[config.mk]
export PLATFORM = asap7
export DESIGN_NAME = imem_loader
export DESIGN_NICKNAME = d
export VERILOG_FILES = /design/src/rtl/mips_defs.sv /design/src/rtl/word_assembler.sv /design/src/rtl/imem_loader.sv
export SDC_FILE = /design/constraint.sdc
export NUM_CORES = 1
export LEC_CHECK = 0
export ABC_AREA = 1
export BUFFER_PORTS_ARGS = -buffer_cell BUFx2_ASAP7_75t_R
export CAP_MARGIN = 25
export CORE_MARGIN = 3
export CORE_UTILIZATION = 55
export CORNER = BC
export CTS_BUF_LIST = BUFx8_ASAP7_75t_R
export DETAILED_ROUTE_END_ITERATION = 12
export GPL_TIMING_DRIVEN = 0
export HOLD_SLACK_MARGIN = 12.0
export MAX_ROUTING_LAYER = M5
export PLACE_DENSITY = 0.76
export REMOVE_ABC_BUFFERS = 1
export SYNTH_ARGS = -nofsm -noshare
export SYNTH_HDL_FRONTEND = slang
export SYNTH_SLANG_ARGS = --single-unit
export TNS_END_PERCENT = 30
[constraint.sdc]
# times in ps, capacitances in fF
create_clock -name clk -period 250 [get_ports clk]
set_input_delay 50 -clock clk [delete_from_list [all_inputs] [get_ports clk]]
set_output_delay 50 -clock clk [all_outputs]
set_load 5 [all_outputs]
[src/rtl/mips_defs.sv]
// Shared definitions for the instruction-memory loader.
// State encodings and byte width used by the loader and its helpers.
package mips_defs;

  localparam int BYTE_W = 8;

  typedef enum logic [2:0] {
    S_IDLE   = 3'd0,
    S_HDR_HI = 3'd1,
    S_HDR_LO = 3'd2,
    S_DATA   = 3'd3,
    S_WRITE  = 3'd4,
    S_DONE   = 3'd5,
    S_ERR    = 3'd6
  } ld_state_t;

endpackage

[src/rtl/word_assembler.sv]
// Packs a byte stream into big-endian words.
// First byte lands in the top byte; full flags the final byte of a word.
module word_assembler
  import mips_defs::*;
#(
  parameter int WIDTH = 32
) (
  input  logic              clk,
  input  logic              reset,
  input  logic              clear,
  input  logic              shift,
  input  logic [BYTE_W-1:0] data,
  output logic [WIDTH-1:0]  word,
  output logic              full
);

  localparam int NB = WIDTH / BYTE_W;
  localparam int IW = $clog2(NB);

  logic [WIDTH-BYTE_W-1:0] acc;
  logic [IW-1:0]           idx;

  // word already includes the byte on the input, so it is valid when full
  assign word = {acc, data};
  assign full = shift && (idx == IW'(NB - 1));

  always_ff @(posedge clk) begin
    if (reset || clear) begin
      acc <= '0;
      idx <= '0;
    end else if (shift) begin
      acc <= word[WIDTH-BYTE_W-1:0];
      idx <= full ? '0 : idx + IW'(1);
    end
  end

endmodule

[src/rtl/imem_loader.sv]
// Loads instruction memory from a counted byte stream,
// holding the core in reset until the program is in place.
module imem_loader
  import mips_defs::*;
#(
  parameter int WIDTH = 32,
  parameter int DEPTH = 64
) (
  input  logic                       clk,
  input  logic                       reset,
  input  logic                       start,
  input  logic                       byte_valid,
  input  logic [BYTE_W-1:0]          byte_data,
  output logic                       byte_ready,
  output logic                       imem_we,
  output logic [WIDTH-1:0]           imem_addr,
  output logic [WIDTH-1:0]           imem_wd,
  output logic                       core_hold,
  output logic                       done,
  output logic                       error,
  output logic [$clog2(DEPTH):0]     words_loaded
);

  localparam int ADDR_W = $clog2(DEPTH);

  ld_state_t         state;
  logic [15:0]       cnt;
  logic [ADDR_W:0]   word_idx;
  logic [WIDTH-1:0]  asm_word;
  logic              asm_full;
  logic              xfer;
  logic              idle_like;
  logic              restart;
  logic              shift;
  logic [15:0]       hdr_cnt;

  assign xfer      = byte_valid && byte_ready;
  assign idle_like = (state == S_IDLE) || (state == S_DONE)
                  || (state == S_ERR);
  assign restart   = start && idle_like;
  assign shift     = xfer && (state == S_DATA);
  assign hdr_cnt   = {cnt[15:8], byte_data};

  assign words_loaded = word_idx;

  word_assembler #(.WIDTH(WIDTH)) u_asm (
    .clk   (clk),
    .reset (reset),
    .clear (restart),
    .shift (shift),
    .data  (byte_data),
    .word  (asm_word),
    .full  (asm_full)
  );

  always_ff @(posedge clk) begin
    if (reset) begin
      state      <= S_IDLE;
      cnt        <= '0;
      word_idx   <= '0;
      byte_ready <= 1'b0;
      imem_we    <= 1'b0;
      imem_addr  <= '0;
      imem_wd    <= '0;
      core_hold  <= 1'b1;
      done       <= 1'b0;
      error      <= 1'b0;
    end else begin
      imem_we <= 1'b0;
      unique case (state)
        S_IDLE, S_DONE, S_ERR: begin
          if (start) begin
            state      <= S_HDR_HI;
            byte_ready <= 1'b1;
            core_hold  <= 1'b1;
            done       <= 1'b0;
            error      <= 1'b0;
            word_idx   <= '0;
            cnt        <= '0;
          end
        end
        S_HDR_HI: begin
          if (xfer) begin
            cnt[15:8] <= byte_data;
            state     <= S_HDR_LO;
          end
        end
        S_HDR_LO: begin
          if (xfer) begin
            cnt <= hdr_cnt;
            if (hdr_cnt == 16'd0) begin
              state      <= S_DONE;
              byte_ready <= 1'b0;
              core_hold  <= 1'b0;
              done       <= 1'b1;
            end else if (hdr_cnt > 16'(DEPTH)) begin
              state      <= S_ERR;
              byte_ready <= 1'b0;
              error      <= 1'b1;
            end else begin
              state <= S_DATA;
            end
          end
        end
        S_DATA: begin
          if (asm_full) begin
            state      <= S_WRITE;
            byte_ready <= 1'b0;
            imem_we    <= 1'b1;
            imem_addr  <= WIDTH'(word_idx) << 2;
            imem_wd    <= asm_word;
          end
        end
        S_WRITE: begin
          word_idx <= word_idx + (ADDR_W + 1)'(1);
          if (16'(word_idx) + 16'd1 == cnt) begin
            state     <= S_DONE;
            core_hold <= 1'b0;
            done      <= 1'b1;
          end else begin
            state      <= S_DATA;
            byte_ready <= 1'b1;
          end
        end
        default: begin
          state      <= S_IDLE;
          byte_ready <= 1'b0;
        end
      endcase
    end
  end

endmodule

==> summary.md, run 1 <==
| Metric | Value |
|---|---|
| Tcrit/Tclk final | 0.9675 |
| Synth warn | 1 |
| Fin area | 77.32 µm² |
| Routed wire length on M3 | about 630 µm |
| Nets | about 640 |
| Placed cell area | 74.74 µm² |
| DRT M2 WL | 563 µm |
| WL final | 1405 µm |
| Grt ovf | 0 |
| Root buf cell | BUFx8 |
| Max stage delay cell, worst path | DFFHQNx1 |
| # IOs | 88 |
| CP max stage delay | 48 ps |
| CTS buffer count | 9 |
| Finished Layout Cells | 715 |
| Most common cell after layout, fill and taps aside | INVx1 |
| Crit path launch type | register |
| Gate power share | 0.391 |
| Setup-failing EPs final | 0 |
| Element type at the critical path end | register |
| Post-CTS Setup Inserts | 0 |
| TritonCTS clock tree | done |
| Clock skew | approximately 2.4 ps |
| DP Cell Count | 699 |
| LEAKAGE | 50.65 nW |
| Chip height | 17.29 µm |
| Critical Path RT | 281 ps |
| # rows | 40 |
| Reg2reg end | byte_ready |
| DR vias | 4608 |
| Worst hold path type | primary input to register |
| Cts hold-fix bufs | 0 |
| Worst EP arrival | 273 ps |
| Unrepaired setup endpoints after global routing | no |
| Pwr dens | 23340 mW/mm² |
| Post-synth top area cell | DFFHQNx1 |
| # H-tree levels | 3 |
| Worst path top cell family by delay | simple AND/OR/NAND/NOR gates |
| Clk Latency, worst-skew pair | 41 ps |
| Reg clk slew, reported paths | 13 ps |
| Peak supply drop | 11320 µV |
| Most frequent cells in the layout | INVx1 (101), DFFHQNx1 (95), OA21x2 (73) |
| Setup Total Neg Slack | 0 ps |
| ANT cells | 0 |
| Starting density of the core | 0.5784 |
| Detail Placement HPWL | 1051 µm |
| Crit path to | byte_ready |
| Vias per cell | ~6.4 |
| Post-synthesis cell area | 70.16 µm² |
| Largest net degree at the start of global routing | 40 |
| Vias in the first global route | 4201 |
| Area growth, synth to finish | 10.20% |
| Register area share after synthesis | 0.3990 |
| Drt drc | 0 |
| Routed length on M4 | 179 µm |
| Pins Over Slew Limit | 0 |
| Global-route wire length before repair | 2158 µm |
| Final min period | 241.9 ps |
| Chip width | 17.29 µm |
| Crit Reg-Reg Startpoint | state[2] |
| Avg Inst Size Synth | 0.1205 µm² |
| Status | finished, final reports clean |
| Sink Count | 96 |
| Switching pwr | approximately 660 µW |
| Area contributors post-synth | DFFHQNx1 (40%), OA21x2 (11%), INVx1 (6.4%) |
| Core box area | 121.3 µm² |
| Critical path type | register to register |
| Netlist cell types | 30 |
| Max cap viols | 0 |
| Reg power frac | 0.388 |
| Routability Congestion | 0.6175 |
| Pre-antenna DRT Iters | 4 |
| FF+latch count, synth | between 90 and 100 |
| Max-slew headroom | 0.6577 |
| Fmax | 4134 MHz |
| Clock share of power | 0.222 |
| Share of layout cells above drive strength 1 | 0.3874 |
| Endpoints failing hold | 0 |
| Critical Path Stages | 11 |
| Yosys top cell area share | 0.3990 |
| Port bufs | 62 |
| Critical Path Fanout Max | 13 |
| Initial drt markers | 84 |
| Post-route ant nets | 0 |
| Wire per inst | just under 2 µm |
| Switching Fraction | 0.3630 |
| Total GRT Usage | 0.07199 |
| Crit-path cells | INVx1, NOR2x1, AND3x4, NAND2x2, NAND2x1, NAND2x1, NOR2x1, OA21x2, INVx1, OAI21x1, AOI21x1 |
| Slew @ Worst Pin | 109.5 ps |
| R2R depth | 11 |
| Reg-to-reg slack, setup | 8 ps |
| Full die area | ~300 µm² |
| Clock tree buffer depth | 2 |
| Pint | between 1 and 1.5 mW |
| Setup crit start | state[2] |
| WP buf/inv | 2 |
| Syn Inst Count | 582 |
[worst min path at each step]
| stage | start | to | cells after the start |
|---|---|---|---|
| after floorplan | done | done | 1 |
| after global placement | done | done | 1 |
| after detailed placement | done | done | 1 |
| after CTS | reset | byte_ready | 2 |
| after global routing | reset | byte_ready | 2 |
| final | reset | byte_ready | 2 |
[flip-flops by register name, summed over array words and instances, names as in the netlist]
name          flops
byte_ready        1
cnt              16
core_hold         1
done              1
error             1
imem_addr         7
imem_wd          32
imem_we           1
state             3
u_asm.acc        24
u_asm.idx         2
words_loaded      7
[power groups by stage]
| stage | Combinational, mW | Sequential, mW | Clock [mW] |
|---|---|---|---|
| 2_1_floorplan | 0.610 | 0.714 | 0 |
| 3_3_place_gp | 0.691 | 0.717 | 0 |
| 5_1_grt | 0.741 | 0.702 | 0.420 |
| 3_5_place_dp | 0.696 | 0.718 | 0 |
| 4_1_cts | 0.703 | 0.699 | 0.403 |
| 6_report | 0.705 | 0.699 | 0.400 |
[cell usage after synthesis (all sizes together)]
| cell | n |
|---|---|
| AND2 | 44 |
| AND3 | 24 |
| AO21 | 47 |
| AO22 | 11 |
| AO32 | 1 |
| AOI21 | 11 |
| AOI211 | 1 |
| BUF | 52 |
| DFFHQN | 96 |
| INV | 111 |
| MAJ | 1 |
| NAND2 | 38 |
| NAND3 | 6 |
| NOR2 | 28 |
| NOR3 | 4 |
| OA21 | 73 |
| OA211 | 11 |
| OAI21 | 8 |
| OR2 | 1 |
| OR3 | 2 |
| TIELO | 1 |
| XOR2 | 11 |
[area by class of cell]
class | instances | area (µm²)
Fill cell | 684 | 43.99
Multi-Input combinational cell | 323 | 33.53
Sequential cell | 96 | 28.01
Timing Repair Buffer | 65 | 5.132
Inverter | 111 | 5.045
Tap cell | 80 | 2.333
Clock buffer | 11 | 1.925
Tie cell | 25 | 1.094
Clock inverter | 4 | 0.2479
[per-layer routing]
layer / global-route usage / share of wire
M3: 0.1019 / 0.44
M5: 0.01401 / 0.026
M7: - / 0
M6: - / 0
M4: 0.03291 / 0.13
M2: 0.1218 / 0.40
[kinds of logic after synthesis]
kind of cell,Yosys count,share of synthesized area
adders and majority gates,1,0.001870
buffers and inverters,163,0.1270
and+or+nand+nor,147,0.2066
other,1,0.0006234
AOI/OAI and AO/OA,163,0.2394
DFF,96,0.3990
xor gates and xnor gates,11,0.02556
[metrics by stage]
step                power, mW  hold WS, ps    util  setup WS, ps
CTS                     1.805        25.95  0.6364         2.123
detailed placement      1.414        36.74  0.6161        -166.3
global route            1.862        26.49  0.6374        0.1674
floorplan               1.324        35.18       -        -136.8
finish                  1.805        28.04  0.6374         8.127
global placement        1.408        36.27  0.6111        -209.9
[worst reg2reg max path: stages (launching register included)]
cell,delay (ps)
DFFHQNx1,48
INVx1,20
NOR2x1,16
AND3x4,34
NAND2x2,30
NAND2x1,17
NAND2x1,13
NOR2x1,10
OA21x2,17
INVx1,9
OAI21x1,8
AOI21x1,9
[what timing repair did]
action / 4_1_cts / 5_1_grt
cloned: 0 / 1
pin swaps: 0 / 1
hold endpoints to repair: 0 / 0
endpoints found under the setup margin: 46 / 52
resized for setup: 8 / 2
Power figures use the tool's default switching activity.
==> inputs of run 2 (changes only) <==
--- a/config.mk
+++ b/config.mk
@@ -21,4 +21,4 @@
 export SYNTH_ARGS = -nofsm -noshare
 export SYNTH_HDL_FRONTEND = slang
 export SYNTH_SLANG_ARGS = --single-unit
-export TNS_END_PERCENT = 30
+export TNS_END_PERCENT = 1
==> constraint.sdc (replaced) <==
# times in ps, capacitances in fF
create_clock -name clk -period 230 [get_ports clk]
set_input_delay 46 -clock clk [delete_from_list [all_inputs] [get_ports clk]]
set_output_delay 46 -clock clk [all_outputs]
set_load 5 [all_outputs]
==> run 2 against run 1 <==
Net effect:
- register-to-register slack got worse by 7 ps
- utilization grew 0.43 points
- flip-flop and latch count stayed put
- count of clock-buffer cells in the layout did not move
- critical path depth increased by 1
- clock skew decreased by 0.28 ps
- fmax rose by 5.5%
- total power is 9.9% higher
==> summary.md, run 2 (synthesis gave the netlist of run 1 again) <==
| Metric | Value |
|---|---|
| Fin area | 77.84 µm² |
| # H-tree levels | 3 |
| Max cap viols | 0 |
| Reg clk slew, reported paths | 13 ps |
| Max reg flops | 32 |
| Max-slew headroom | 0.7211 |
| DP Cell Count | 699 |
| LEAKAGE | around 52 nW |
| Pins Over Slew Limit | 0 |
| Pre-antenna DRT Iters | 4 |
| Nets | about 650 |
| Fmax | about 4400 MHz |
| DR vias | 4601 |
| Slew @ Worst Pin | 89.24 ps |
| Setup-failing EPs final | 0 |
| Critical path type | register to register |
| CTS buffer count | 9 |
| Port bufs | 62 |
| Placed cell area | ~75 µm² |
| Status | finished, final reports clean |
| Element type at the critical path end | register |
| Clock tree buffer depth | 2 |
| Vias in the first global route | 4205 |
| Core box area | about 120 µm² |
| ANT cells | 0 |
| Crit path launch type | register |
| Worst hold path type | primary input to register |
| Hold slack | 24.08 ps |
| Clock skew | 2.158 ps |
| Critical Path Fanout Max | 4 |
| Final min period | 229.3 ps |
| Total Power | slightly below 2 mW |
| Worst EP arrival | 259 ps |
| WL final | 1415 µm |
| Fill cells | roughly 670 |
| Initial drt markers | 85 |
| Chip height | about 17 µm |
| Dpl ws | -182.3 ps |
| Full die area | about 300 µm² |
| # rows | 40 |
| Top Registers | imem_wd x32, u_asm.acc x24, cnt x16 |
| Most frequent cells in the layout | INVx1 (100), DFFHQNx1 (93), OA21x2 (73) |
| Area growth, synth to finish | 10.95% |
| Pwr dens | 25470 mW/mm² |
| Share of layout cells above drive strength 1 | 0.4006 |
| DRT M2 WL | 565 µm |
| Setup Total Neg Slack | 0 ps |
| Routed length on M4 | 176 µm |
| Util after Layout | 0.6417 |
| Routed wire length on M3 | 635 µm |
| Critical Path RT | between 200 and 300 ps |
| Chip width | 17.29 µm |
| Root buf cell | BUFx8 |
| # IOs | 88 |
| Clk Latency, worst-skew pair | 41 ps |
| Tcrit/Tclk final | 0.9970 |
| Grt ovf | 0 |
| Most common cell after layout, fill and taps aside | INVx1 |
| Finished Layout Cells | 719 |
| Peak supply drop | 12360 µV |
| Largest net degree at the start of global routing | 40 |
| Sink Count | 96 |
| Routability Congestion | 0.6175 |
| Unrepaired setup endpoints after global routing | yes |
| Post-route worst setup slack | 0.6806 ps |
| Endpoints failing hold | 0 |
| Starting density of the core | 0.5784 |
| Post-route ant nets | 0 |
| Drt drc | 0 |
| Biggest register | imem_wd |
| Vias per cell | between 6 and 7 |
| TritonCTS clock tree | done |
| Detail Placement HPWL | about 1100 µm |
| Global-route wire length before repair | 2160 µm |
| Wire per inst | just under 2 µm |
| Total GRT Usage | 0.07211 |
## run 2: power by group
part           switching (mW)  internal, mW
registers              0.0401         0.720
logic                   0.468         0.319
clock network           0.213         0.223
total                   0.720          1.26
## run 2: layout make-up
cell class,count,area [µm²],share of cell area
clock inverter,4,0.2479,0.003184
tie,25,1.094,0.01405
sequential,96,28.04,0.3602
multi-input combinational,323,33.65,0.4323
inverter,111,5.074,0.06518
timing repair buffer,69,5.482,0.07043
clock buffer,11,1.925,0.02472
tap,80,2.333,0.02997
## run 2: timing repair
item / 4_1_cts / 5_1_grt
gates resized for setup: 13 / 5
setup buffers: 0 / 4
cloned: 0 / 1
hold endpoints to repair: 0 / 0
setup endpoints to repair: 80 / 77
pin swaps: 1 / 1
hold buffers: 0 / 0
## run 2: final timing paths
path                      to            start  slack [ps]  cells after the start
setup reg to reg   core_hold  words_loaded[1]         0.7                     12
hold reg to reg         done             done          37                      1
setup / recovery   core_hold  words_loaded[1]         0.7                     12
hold / removal    byte_ready            reset          24                      2
## run 2: critical path, stage by stage (launching register included)
cell and delay (ps):
DFFHQNx1 49, NOR2x2 21, NAND2x2 19, NOR2x2 11, AOI21x1 22, NOR2x2 14, NAND2x1 11, AOI21x1 14
NAND2x2 15, NAND2x2 10, NAND2x2 13, NAND2x2 9, NAND2x2 7
## run 2: routing by layer
layer | share of wire | vias up | global-route usage
M5 | 0.027 | 0 | 0.01401
M3 | 0.45 | 210 | 0.1024
M6 | 0 | 0 | -
M2 | 0.40 | 2449 | 0.1217
M1 | - | 1887 | -
M4 | 0.12 | 55 | 0.03291
M7 | 0 | - | -
==> inputs of run 3 (changes only) <==
--- a/config.mk
+++ b/config.mk
@@ -18,7 +18,10 @@
 export MAX_ROUTING_LAYER = M5
 export PLACE_DENSITY = 0.76
 export REMOVE_ABC_BUFFERS = 1
+export SLEW_MARGIN = 10
 export SYNTH_ARGS = -nofsm -noshare
 export SYNTH_HDL_FRONTEND = slang
+export SYNTH_HIERARCHICAL = 1
+export SYNTH_MINIMUM_KEEP_SIZE = 0
 export SYNTH_SLANG_ARGS = --single-unit
 export TNS_END_PERCENT = 1
==> constraint.sdc (replaced) <==
# times in ps, capacitances in fF
create_clock -name clk -period 217 [get_ports clk]
set_input_delay 43.4 -clock clk [delete_from_list [all_inputs] [get_ports clk]]
set_output_delay 43.4 -clock clk [all_outputs]
set_load 5 [all_outputs]
==> run 3 against run 2 <==
Net effect:
- the flow now finishes with violations (setup timing)
- final area is 8.9% higher
- clock skew is 0.54 ps higher
- non-clock buffer count is 22 higher
- combinational power is 20% higher
- critical path type unchanged
- critical endpoint is now imem_wd[26]
- largest power group unchanged
==> summary.md, run 3 <==
| Metric | Value |
|---|---|
| Status | finished with violations |
| Violated checks | setup timing |
| Initial drt markers | 124 |
| Nets | 681 |
| Critical path type | register to register |
| Final min period | 219.3 ps |
| Clock skew | 2.695 ps |
| Area growth, synth to finish | 14.42% |
| Post-synthesis cell area | 74.11 µm² |
| Critical Path RT | 251 ps |
| Switching pwr | 850.9 µW |
| Most frequent cells in the layout | INVx1 (106), DFFHQNx1 (90), NAND2x1 (89) |
| Clock share of power | 0.205 |
| Top Registers | imem_wd x32, u_asm/acc x24, cnt x16 |
| WL final | 1426 µm |
| Wire per inst | between 1.5 and 2 µm |
| # H-tree levels | 3 |
| Netlist cell types | 39 |
| Most common cell after layout, fill and taps aside | INVx1 |
| Routed length on M4 | 128 µm |
| Routability Congestion | roughly 0.58 |
| Crit path launch type | register |
| Pre-antenna DRT Iters | 4 |
| Sink Count | 96 |
| ANT cells | 0 |
| Grt ovf | 0 |
| Post-synth top area cell | DFFHQNx1 |
| Dpl ws | -102.2 ps |
| Synth async-reset ratio | 0 |
| Setup-failing EPs final | 9 |
| Worst path top cell family by delay | simple AND/OR/NAND/NOR gates |
| Cts hold-fix bufs | 0 |
| Starting density of the core | 0.5655 |
| CP max stage delay | 44 ps |
| DR vias | 4737 |
| Avg Inst Size Synth | about 0.12 µm² |
| Max reg flops | 32 |
| Root buf cell | BUFx8 |
| Area contributors post-synth | DFFHQNx1 (38%), NAND2x1 (11%), OA211x2 (7.6%) |
| DRT M2 WL | 556 µm |
| Slew @ Worst Pin | between 100 and 150 ps |
| Top post-synthesis cells by count | INVx1 (107), DFFHQNx1 (96), NAND2x1 (95), BUFx2 (51), OA211x2 (48) |
| # IOs | 88 |
| Pins Over Slew Limit | 0 |
| Post-route worst setup slack | -2.340 ps |
| Vias in the first global route | about 4400 |
| Register area share after synthesis | 0.3777 |
| Chip width | ~18 µm |
| LEAKAGE | 58.92 nW |
| Full die area | 310.0 µm² |
| WP buf/inv | 3 |
| Synth warn | 33 |
| Endpoints failing hold | 0 |
| Max-slew headroom | 0.6421 |
| Yosys top cell area share | 0.3777 |
| # rows | 42 |
| Detail Placement HPWL | 1040 µm |
| Reg clk slew, reported paths | 15 ps |
| Top-count cell post-synth | INVx1 |
| Reg power frac | 0.374 |
| Post-synth top flop | DFFHQNx1 |
| Fmax | 4559 MHz |
| Max stage delay cell, worst path | DFFHQNx2 |
| Top Usage Layer GRT | M2 |
| Core box area | 131.0 µm² |
| M2 Use GR | 0.1133 |
| Worst hold path type | primary input to register |
| Fin area | approximately 85 µm² |
| Worst EP arrival | 254 ps |
| Setup Total Neg Slack | -14.54 ps |
| Switching Fraction | 0.3808 |
| Pwr dens | between 20000 and 30000 mW/mm² |
| Vias per cell | 6.249 |
| Placed cell area | 78.67 µm² |
| TritonCTS clock tree | done |
| Routed wire length on M3 | 660 µm |
| Chip height | between 15 and 20 µm |
| Global-route wire length before repair | 2181 µm |
| Syn Inst Count | 602 |
| Post-route ant nets | 0 |
| CTS buffer count | 9 |
| Max cap viols | 0 |
| Clock tree buffer depth | 2 |
| Crit-path cells | INVx2, AND3x4, AND3x4, NAND2x2, NOR2x2, NAND2x2, BUFx16f, BUFx12f, NAND2x1, OA211x2 |
| Element type at the critical path end | register |
| Critical Path Fanout Max | 10 |
| Tcrit/Tclk final | 1.011 |
| Peak supply drop | 9796 µV |
| Gate power share | 0.421 |
| Fill cells | 668 |
| Port bufs | 62 |
| M3 GRT Util | 0.1049 |
| Grt M4 use | 0.02105 |
| Unrepaired setup endpoints after global routing | yes |
| Total GRT Usage | 0.07032 |
| Clk Latency, worst-skew pair | 42 ps |
| Biggest register | imem_wd |
| Pint | 1.384 mW |
| Drt drc | 0 |
| Share of layout cells above drive strength 1 | 0.3858 |
| FF+latch count, synth | 96 |
| Largest net degree at the start of global routing | 38 |
-- run 3: final cells by class --
class                           instances  area, µm²  area share
Clock inverter                          7     0.7727    0.009113
Inverter                              116      5.919     0.06981
Tap cell                               84      2.449     0.02889
Multi-Input combinational cell        330      36.16      0.4264
Sequential cell                        96      28.08      0.3312
Timing Repair Buffer                   91      8.748      0.1032
Clock buffer                            9      1.575     0.01857
Tie cell                               25      1.094     0.01290
-- run 3: what timing repair did --
item,in CTS,in global routing
gates resized for setup,18,12
setup buffers,5,15
hold endpoints to repair,0,0
endpoints found under the setup margin,87,45
cloned,0,4
pin swaps,6,7
-- run 3: kinds of logic after synthesis --
| group | count (synthesis) | synth area share |
|---|---|---|
| XOR/XNOR | 14 | 0.03069 |
| AND/OR/NAND/NOR | 206 | 0.2788 |
| other | 1 | 0.0005902 |
| buffers and inverters | 175 | 0.1434 |
| AO/OA/AOI/OAI | 109 | 0.1670 |
| flip-flops | 96 | 0.3777 |
| adder cells (fa/ha/maj) | 1 | 0.001771 |
-- run 3: worst paths after layout --
| check | startpoint | endpoint | slack [ps] | depth (start not counted) |
|---|---|---|---|---|
| setup / recovery | state[1] | imem_wd[26] | -2 | 10 |
| hold / removal | reset | done | 16 | 2 |
| setup reg to reg | state[1] | imem_wd[26] | -2 | 10 |
| hold reg to reg | core_hold | core_hold | 44 | 3 |
-- run 3: layer usage --
metal / up-vias / share of wire
M7: - / 0
M6: 0 / 0
M5: 0 / 0.057
M4: 64 / 0.090
M3: 234 / 0.46
M2: 2481 / 0.39
M1: 1958 / -
-- run 3: worst reg2reg max path: stages, from the launching register on --
cell and delay [ps]:
DFFHQNx2 44, INVx2 10, AND3x4 25, AND3x4 24
NAND2x2 11, NOR2x2 11, NAND2x2 12, BUFx16f 19
BUFx12f 29, NAND2x1 8, OA211x2 20
-- run 3: power by group through the flow --
| stage | clock [mW] | sequential (mW) | combinational [mW] |
|---|---|---|---|
| finish | 0.457 | 0.836 | 0.941 |
| global route | 0.483 | 0.840 | 0.983 |
| CTS | 0.464 | 0.840 | 0.880 |
| detailed placement | 0 | 0.871 | 0.838 |
| global placement | 0 | 0.869 | 0.826 |
| floorplan | 0 | 0.865 | 0.738 |
-- run 3: metrics by stage --
step | util | power [mW] | std cells | hold WS, ps
after floorplan | - | 1.603 | 567 | 38.13
after CTS | 0.6271 | 2.184 | 740 | 14.44
after global routing | 0.6471 | 2.307 | 758 | 13.57
final | 0.6471 | 2.235 | 758 | 16.48
after detailed placement | 0.6004 | 1.709 | 719 | 43.55
after global placement | 0.5890 | 1.695 | 713 | 42.60
